<file path="config.mk">
export PLATFORM = ihp-sg13g2
export DESIGN_NAME = bram_stream_drain
export DESIGN_NICKNAME = d
export VERILOG_FILES = /design/src/rtl/bram_stream_drain.sv
export SDC_FILE = /design/constraint.sdc
export NUM_CORES = 1
export LEC_CHECK = 0
export BUFFER_PORTS_ARGS = -buffer_cell sg13g2_buf_2
export CORE_MARGIN = 22
export CORE_UTILIZATION = 55
export DETAILED_ROUTE_END_ITERATION = 8
export HOLD_SLACK_MARGIN = 0.02
export PLACE_DENSITY = 0.87
export SYNTH_ARGS = -nofsm -noshare
export SYNTH_HDL_FRONTEND = slang
export SYNTH_SLANG_ARGS = --single-unit
</file>
<file path="constraint.sdc">
create_clock -name clk -period 2.5 [get_ports clk]
set_input_delay 0.125 -clock clk [delete_from_list [all_inputs] [get_ports clk]]
set_output_delay 0.125 -clock clk [all_outputs]
set_load 0.005 [all_outputs]
</file>
<file path="src/rtl/bram_stream_drain.sv">
// rtl/bram_stream_drain.sv - drains a contiguous run of buffer words onto a valid/ready stream
// Reads are paced so that FIFO words plus the in-flight read never exceed the 2-entry FIFO.
module bram_stream_drain #(
    parameter int ADDR_W = 16,
    parameter int DATA_W = 16
) (
    input  logic              clk,
    input  logic              rst,
    input  logic              start_in,
    input  logic [ADDR_W-1:0] base_addr_in,
    input  logic [ADDR_W-1:0] word_count_in,
    output logic [ADDR_W-1:0] rd_addr_out,
    output logic              rd_enable_out,
    input  logic [DATA_W-1:0] rd_data_in,
    input  logic              rd_valid_in,
    output logic [DATA_W-1:0] m_data_out,
    output logic              m_valid_out,
    output logic              m_last_out,
    input  logic              m_ready_in,
    output logic              busy_out,
    output logic              done_out
);

    localparam logic [1:0] S_IDLE  = 2'd0;
    localparam logic [1:0] S_READ  = 2'd1;
    localparam logic [1:0] S_DRAIN = 2'd2;
    localparam logic [1:0] S_DONE  = 2'd3;

    localparam logic [ADDR_W-1:0] ONE = {{(ADDR_W-1){1'b0}}, 1'b1};

    logic [1:0]        state_q, state_d;
    logic [ADDR_W-1:0] addr_q, addr_d;
    logic [ADDR_W-1:0] last_addr_q;
    logic [ADDR_W-1:0] remaining_q, remaining_d;
    logic [ADDR_W-1:0] count_q, count_d;
    logic [ADDR_W-1:0] emitted_q, emitted_d;
    logic              inflight_q;

    logic [DATA_W-1:0] fifo_q [2];
    logic              head_q, tail_q;
    logic [1:0]        occ_q;

    logic       pop, push, issue;
    logic [2:0] pending;

    always_comb begin
        pop     = (occ_q != 2'd0) && m_ready_in;
        // Returns are only trusted when we issued a read last cycle; this drops stale data after reset.
        push    = rd_valid_in && inflight_q && ((occ_q != 2'd2) || pop);
        pending = {1'b0, occ_q} + {2'b00, inflight_q} - {2'b00, pop};
        issue   = (state_q == S_READ) && (remaining_q != '0) && (pending < 3'd2);
    end

    assign rd_enable_out = issue;
    assign rd_addr_out   = issue ? addr_q : last_addr_q;
    assign m_valid_out   = (occ_q != 2'd0);
    assign m_data_out    = m_valid_out ? fifo_q[head_q] : '0;
    assign m_last_out    = m_valid_out && (emitted_q == (count_q - ONE));
    assign busy_out      = (state_q == S_READ) || (state_q == S_DRAIN);
    assign done_out      = (state_q == S_DONE);

    always_comb begin
        state_d     = state_q;
        addr_d      = addr_q;
        remaining_d = remaining_q;
        count_d     = count_q;
        emitted_d   = pop ? (emitted_q + ONE) : emitted_q;
        case (state_q)
            S_IDLE: begin
                if (start_in) begin
                    if (word_count_in != '0) begin
                        state_d     = S_READ;
                        addr_d      = base_addr_in;
                        remaining_d = word_count_in;
                        count_d     = word_count_in;
                        emitted_d   = '0;
                    end else begin
                        state_d = S_DONE;
                    end
                end
            end
            S_READ: begin
                if (issue) begin
                    addr_d      = addr_q + ONE;
                    remaining_d = remaining_q - ONE;
                    if (remaining_q == ONE) begin
                        state_d = S_DRAIN;
                    end
                end
            end
            S_DRAIN: begin
                if (pop && m_last_out) begin
                    state_d = S_DONE;
                end
            end
            S_DONE: begin
                state_d = S_IDLE;
            end
            default: begin
                state_d = S_IDLE;
            end
        endcase
    end

    always_ff @(posedge clk) begin
        if (rst) begin
            state_q     <= S_IDLE;
            addr_q      <= '0;
            last_addr_q <= '0;
            remaining_q <= '0;
            count_q     <= '0;
            emitted_q   <= '0;
            inflight_q  <= 1'b0;
        end else begin
            state_q     <= state_d;
            addr_q      <= addr_d;
            last_addr_q <= rd_addr_out;
            remaining_q <= remaining_d;
            count_q     <= count_d;
            emitted_q   <= emitted_d;
            inflight_q  <= issue;
        end
    end

    always_ff @(posedge clk) begin
        if (rst) begin
            fifo_q[0] <= '0;
            fifo_q[1] <= '0;
            head_q    <= 1'b0;
            tail_q    <= 1'b0;
            occ_q     <= 2'd0;
        end else begin
            if (push) begin
                fifo_q[tail_q] <= rd_data_in;
                tail_q         <= ~tail_q;
            end
            if (pop) begin
                head_q <= ~head_q;
            end
            occ_q <= occ_q + {1'b0, push} - {1'b0, pop};
        end
    end

endmodule

</file>
==> metrics.yaml, run 1 <==
placement:
  io_buffers: 89
  gp_congestion: 0.520
  dp_hpwl_um: 18500
  place_ws_ns: 0.804
cts:
  ctsResizeCount: 0
  hold_buffers: 39
  path_clk_slew_ns: 0.02
  cts_buffers: 49
  cts_root_buffer: "buf_8"
  clock_path_buffers: 3
  cts_setup_buffers: 0
  cts_htree_levels: 5
  cts.sinks: 120
  cts_tree: "built"
  clock_latency_ns: 0.37
floorplan:
  die_h_um: 194
  dieArea_sq_mm: 0.0376
  ios: 90
  core_sq_mm: 0.0221
  rows: 39
  n_tap_cell: 0
  initial_utilization_pct: 56.0
  dieWidth_um: 194
layout:
  antenna_cells: 0
  final_util_pct: 72.8
  nFillCells: 991
  drive_above_1_share_pct: 13.2
  nNetsFinal: 1149
  syn2layout_area_growth_pct: 30.0
yosys:
  synth_most_common_cell: "dfrbpq_1"
  ys_ff_latch: 120
  synth_top_area_share_pct: 47.5
  syn_area_per_cell_sq_um: 15.5
  ys_types: 33
  synth_ff_type: "dfrbpq_1"
  synthCells: 800
  yosysTopAreaCell: "dfrbpq_1"
  ys_seq_area_share_pct: 47.5
  yosys_warnings: 1
  synth.area.top_cells: "dfrbpq_1 (48%), nand2_1 (6.4%), a21oi_1 (5.2%)"
  synth_commonest_cells: "dfrbpq_1 (120), nand2_1 (109), a21oi_1 (71), o21ai_1 (64), nor2_1 (59)"
  netlist_area_sq_mm: 0.0124
global_route:
  grt_pass1_wl_um: 41700
  grt_overflow: 0
  grt_max_degree: 17
  grtUsageTotal_pct: 9.67
  grt_antenna_before_repair: 0
  grt_pass1_vias: 6347
detailed_routing:
  vias: 6440
  drt-initial-drc-count: 438
  wirelength_um: 26600
  first_pass_iters: 5
  drt-wirelength-per-cell_um: 24.2
  drcViolationCount: 0
  via_per_inst: 5.84
  ant_nets: 0
setup_path:
  start_kind: "register"
  cp-end-kind: "output port"
  crit_fanout: 8
  cp.arrival_ns: 1.98
  worstSetupPathType: "reg2out"
  cp.required_ns: 2.38
timing:
  relSlewSlack_pct: 80.3
  tightest_slew_ns: 0.493
  hold_viol_final: 0
  max_freq_mhz: 475
  setup_viol: 0
  report.final.slew_viol_count: 0
  drv_fanout: 1
  finalSetupTns_ns: 0
  worst_slack_ns: 0.394
  clock_skew_ns: 0.00763
  finalCriticalPeriod_ns: 2.11
  rsz0062_at_grt: "false"
  min_period_over_period_pct: 84.3
power_and_ir_drop:
  power_frac_comb_pct: 8.6
  p_sw_uw: 1110
  pwr-share-clk_pct: 44.8
  power-per-cell-area_mw_per_mm2: 370
  seqPwrFrac_pct: 46.5
  p_leak_uw: 0.486
  peakVddDrop_mv: 5.44
  switching_share_pct: 18.6
  p_int_uw: 4850
flow_run:
  drv_cap: 0
outcome:
  status: "complete, but fails checks"
  violations: "fanout limit"
min_path:
  hp-class: "in2reg"
## power groups by stage
stage / clock network [uW] / registers (uW) / logic (uW)
2_1_floorplan: 0 / 2770 / 351
3_3_place_gp: 0 / 2790 / 446
3_5_place_dp: 0 / 2790 / 456
4_1_cts: 2670 / 2770 / 499
5_1_grt: 2790 / 2780 / 563
6_report: 2670 / 2770 / 512
## flip-flops by register name, indices dropped and copies added, names as in the netlist, named ones only
register,count
head_q,1
last_addr_q,16
remaining_q,16
count_q,16
state_q,2
fifo_q,32
emitted_q,16
addr_q,16
inflight_q,1
tail_q,1
occ_q,2
## routing by layer
metal | GRT usage [%] | vias up | wire length (um)
Metal1 | - | 3292 | -
Metal2 | 26.0 | 2876 | 13900
Metal3 | 13.9 | 269 | 11000
Metal4 | 0.218 | 3 | 1690
Metal5 | 0 | - | 20
## worst max-delay path, cell delays in order (launching register included)
cell      delay [ns]
dfrbpq_1        0.20
nand2b_1        0.20
a21o_1          0.17
a221oi_1        0.22
buf_1           0.27
buf_1           0.25
mux2_1          0.23
buf_2           0.09
## logic make-up after synthesis
kind of cell    synth area share, %
xor+xnor                       3.76
mux                            4.12
compound gates                 13.9
other cells                  0.0587
flops                          47.5
buf+inv                        6.37
simple gates                   24.3
## cells in the final DEF, fill, tap and decap left out, types with 19 or more instances in the layout
master / instances
inv_1: 43
nand2_1: 109
nor2_1: 59
buf_2: 90
and2_1: 24
a21oi_1: 71
buf_8: 33
a22oi_1: 27
or2_1: 19
nor3_1: 22
dfrbpq_1: 120
nand3_1: 22
tiehi: 120
o21ai_1: 64
mux2_1: 27
dlygate4sd3_1: 40
buf_1: 58
nand2b_1: 25
## cell type report
cell class              count  area [sq um]  area share (%)
repair buffers            188          1890            11.8
multi-input cells         582          5700            35.4
flip-flops and latches    120          5880            36.6
inverters                  35           191            1.19
tie cells                 120           871            5.42
clock buffers              49          1500            9.36
clock inverters             8          43.5           0.271
## final timing paths
path,slack (ns),start,depth (start not counted),to
setup reg to reg,0.75,remaining_q[8]$_SDFFE_PP0P_,8,remaining_q[0]$_SDFFE_PP0P_
hold reg to reg,0.30,fifo_q[1][0]$_SDFFCE_PN0P_,2,fifo_q[1][0]$_SDFFCE_PN0P_
hold / removal,0.04,base_addr_in[6],4,addr_q[6]$_SDFFE_PP0P_
setup / recovery,0.39,state_q[0]$_SDFFE_PP0P_,7,rd_addr_out[8]
## stage by stage
step / std cells / cell area (sq um) / hold WS [ns] / power (uW)
after floorplan: 919 / 13200 / 0.221 / 3120
after global placement: 1005 / 13900 / 0.283 / 3230
after detailed placement: 1005 / 13900 / 0.289 / 3240
after CTS: 1101 / 16100 / 0.0203 / 5940
after global routing: 1102 / 16100 / 0.0323 / 6130
final: 1102 / 16100 / 0.0376 / 5950
Note: power is estimated with default switching activity, not from simulation.
==> inputs of run 2 (changes only) <==
==> constraint.sdc (replaced) <==
create_clock -name clk -period 2.1 [get_ports clk]
set_input_delay 0.105 -clock clk [delete_from_list [all_inputs] [get_ports clk]]
set_output_delay 0.105 -clock clk [all_outputs]
set_load 0.005 [all_outputs]
==> run 2 against run 1 <==
Net effect:
- the run still ends with fanout limit unresolved
- critical path depth did not move
- register-to-register slack worse by 0.36 ns
- global-route usage about the same
- clock power up 18%
- power grew 19%
- via count up 0.36%
- cell area rose by 0.90%
- die area did not move
- routed wire length fell by 0.52%
- sequential share of layout area decreased by 0.33 points
- critical path type unchanged
- largest cell class unchanged
- largest power group unchanged
==> metrics.yaml, run 2 (same netlist as run 1, synthesis figures left out) <==
placement:
  gp_congestion: 0.517  # was 0.520
  dp_hpwl_um: 19000  # was 18500 um
  place_ws_ns: 0.310  # was 0.804 ns
  io_buffers: 89  # unchanged
  placed_cells: 1008  # was 1005
detailed_routing:
  drcViolationCount: 0  # unchanged
  drt-initial-drc-count: 461  # was 438
  via_per_inst: 5.81  # was 5.84
  vias: 6463  # was 6440
  wl_metal2_um: 14000  # was 13900 um
  wirelength_um: 26500  # was 26600 um
  wl_metal4_um: 1520  # was 1690 um
  first_pass_iters: 5  # unchanged
  drt-wirelength-per-cell_um: 23.8  # was 24.2 um
  route.metal3.wl_um: 10900  # was 11000 um
  ant_nets: 0  # unchanged
floorplan:
  ios: 90  # unchanged
  n_tap_cell: 0  # unchanged
  rows: 39  # unchanged
  dieWidth_um: 194  # unchanged
  core_sq_mm: 0.0221  # unchanged
  initial_utilization_pct: 56.0  # unchanged
  die_h_um: 194  # unchanged
  dieArea_sq_mm: 0.0376  # unchanged
timing:
  min_period_over_period_pct: 90.9
  finalSetupTns_ns: 0  # unchanged
  tightest_slew_ns: 0.485  # was 0.493 ns
  hold_viol_final: 0  # unchanged
  setup_viol: 0  # unchanged
  worst_slack_ns: 0.192  # was 0.394 ns
  drv_fanout: 1  # unchanged
  max_freq_mhz: 524
  rsz0062_at_grt: "false"  # unchanged
  clock_skew_ns: 0.0101  # was 0.00763 ns
  report.final.slew_viol_count: 0  # unchanged
  finalCriticalPeriod_ns: 1.91
  whs_ns: 0.0590  # was 0.0376 ns
  relSlewSlack_pct: 80.6  # was 80.3%
setup_path:
  crit_fanout: 8  # unchanged
  cp.required_ns: 2.00  # was 2.38 ns
  cp.arrival_ns: 1.80  # was 1.98 ns
  slowest_stage: "dfrbpq_1"  # was buf_1
  cp-end-kind: "output port"  # unchanged
  path_buf_inv: 3  # unchanged
  cp-startpoint: "remaining_q[0]$_SDFFE_PP0P_"  # was state_q[0]$_SDFFE_PP0P_
  worstPathCellList: "nor2_1 -> and2_1 -> a221oi_1 -> buf_2 -> buf_1 -> mux2_1 -> buf_2"  # was nand2b_1 -> a21o_1 -> a221oi_1 -> buf_1 -> buf_1 -> mux2_1 -> buf_2
  max_stage_delay_ns: 0.25  # was 0.27 ns
  rrSetupSlack_ns: 0.39  # was 0.75 ns
  start_kind: "register"  # unchanged
  r2r_start: "remaining_q[8]$_SDFFE_PP0P_"  # unchanged
  worstSetupPathType: "reg2out"  # unchanged
  cp_top_family: "buffers and inverters"  # unchanged
  crit_top_cell: "buf_2"  # was buf_1
layout:
  regMostFlops: "fifo_q"  # unchanged
  nNetsFinal: 1159  # was 1149
  antenna_cells: 0  # unchanged
  instances_no_fill: 1112  # was 1102
  drive_above_1_share_pct: 13.3  # was 13.2%
  largest_reg_flops: 32  # unchanged
  syn2layout_area_growth_pct: 31.1  # was 30.0%
  most-common-layout-cells: "dfrbpq_1 (120), tiehi (120), nand2_1 (109), buf_2 (91), a21oi_1 (71)"  # was dfrbpq_1 (120), tiehi (120), nand2_1 (109), buf_2 (90), a21oi_1 (71)
min_path:
  hp-start: "base_addr_in[13]"  # was base_addr_in[6]
  hp-class: "in2reg"  # unchanged
cts:
  cts.sinks: 120  # unchanged
  cts_htree_levels: 5  # unchanged
  cts_root_buffer: "buf_8"  # unchanged
  cts_tree: "built"  # unchanged
  clock_latency_ns: 0.37  # about the same
  path_clk_slew_ns: 0.02  # about the same
  clock_path_buffers: 3  # unchanged
  cts_buffers: 49  # unchanged
power_and_ir_drop:
  p_leak_uw: 0.490  # was 0.486 uW
  peakVddDrop_mv: 21.1  # was 5.44 mV
  power-per-cell-area_mw_per_mm2: 436  # was 370 mW/mm^2
global_route:
  grt_max_degree: 17  # unchanged
  grt_pass1_vias: 6417  # was 6347
  grt_pass1_wl_um: 41500  # was 41700 um
  grtUsageTotal_pct: 9.66  # was 9.67%
  grt_overflow: 0  # unchanged
  grt_antenna_before_repair: 0  # unchanged
outcome:
  status: "complete, but fails checks"  # unchanged
  violations: "fanout limit"  # unchanged
flow_run:
  drv_cap: 0  # unchanged
==> run 2: changes by cell type in the layout (fill, tap and decap cells not counted), sizes merged <==
cell         before  now
buf             197  201
dlygate4sd3      40   46
==> run 2: final timing paths <==
| check | cells after the start | end |
|---|---|---|
| min | 5 | addr_q[13]$_SDFFE_PP0P_ |
| max | 7 | rd_addr_out[7] |
| min reg2reg | 2 | fifo_q[1][8]$_SDFFCE_PN0P_ |
| max reg2reg | 9 | addr_q[10]$_SDFFE_PP0P_ |
==> run 2: timing repair <==
item	CTS	global route
endpoints found under the hold margin	69	0
pin swaps	0	1
gates resized for setup	2	2
hold buffers	46	0
setup buffers	0	1
setup endpoints to repair	13	14
==> run 2: power by group <==
group          switching (uW)  internal, uW
logic                     337           281
clock network             884          2260
registers                70.2          3230
==> run 2: worst register-to-register path: stages, from the launching register on <==
cell and delay, ns:
dfrbpq_1 0.21, or4_1 0.27, nor4_2 0.18, a221oi_1 0.15
buf_1 0.12, nor2_2 0.17, buf_1 0.15, buf_1 0.16
a221oi_1 0.07, nor3_1 0.11
==> run 2: metrics by stage <==
| stage | cell area, sq um | total power [uW] | utilization [%] |
|---|---|---|---|
| after detailed placement | 13900 | 3860 | 62.9 |
| after global routing | 16200 | 7270 | 73.5 |
| after global placement | 13900 | 3850 | 62.9 |
| after floorplan | 13200 | 3710 | - |
| after CTS | 16200 | 7080 | 73.4 |
| final | 16200 | 7070 | 73.5 |
==> run 2: cell type report <==
class	instances	area, sq um
Inverter	35	191
Clock inverter	8	43.5
Tie cell	120	871
Multi-Input combinational cell	582	5710
Timing Repair Buffer	198	2020
Clock buffer	49	1500
Sequential cell	120	5880
Fill cell	939	5860
==> run 2: layer usage <==
layer / share of wire (%) / track usage (%) / vias to the layer above
Metal5: 0.083 / 0 / -
Metal1: - / - / 3318
Metal3: 41 / 14.0 / 219
Metal4: 5.7 / 0.387 / 2
Metal2: 53 / 25.7 / 2924
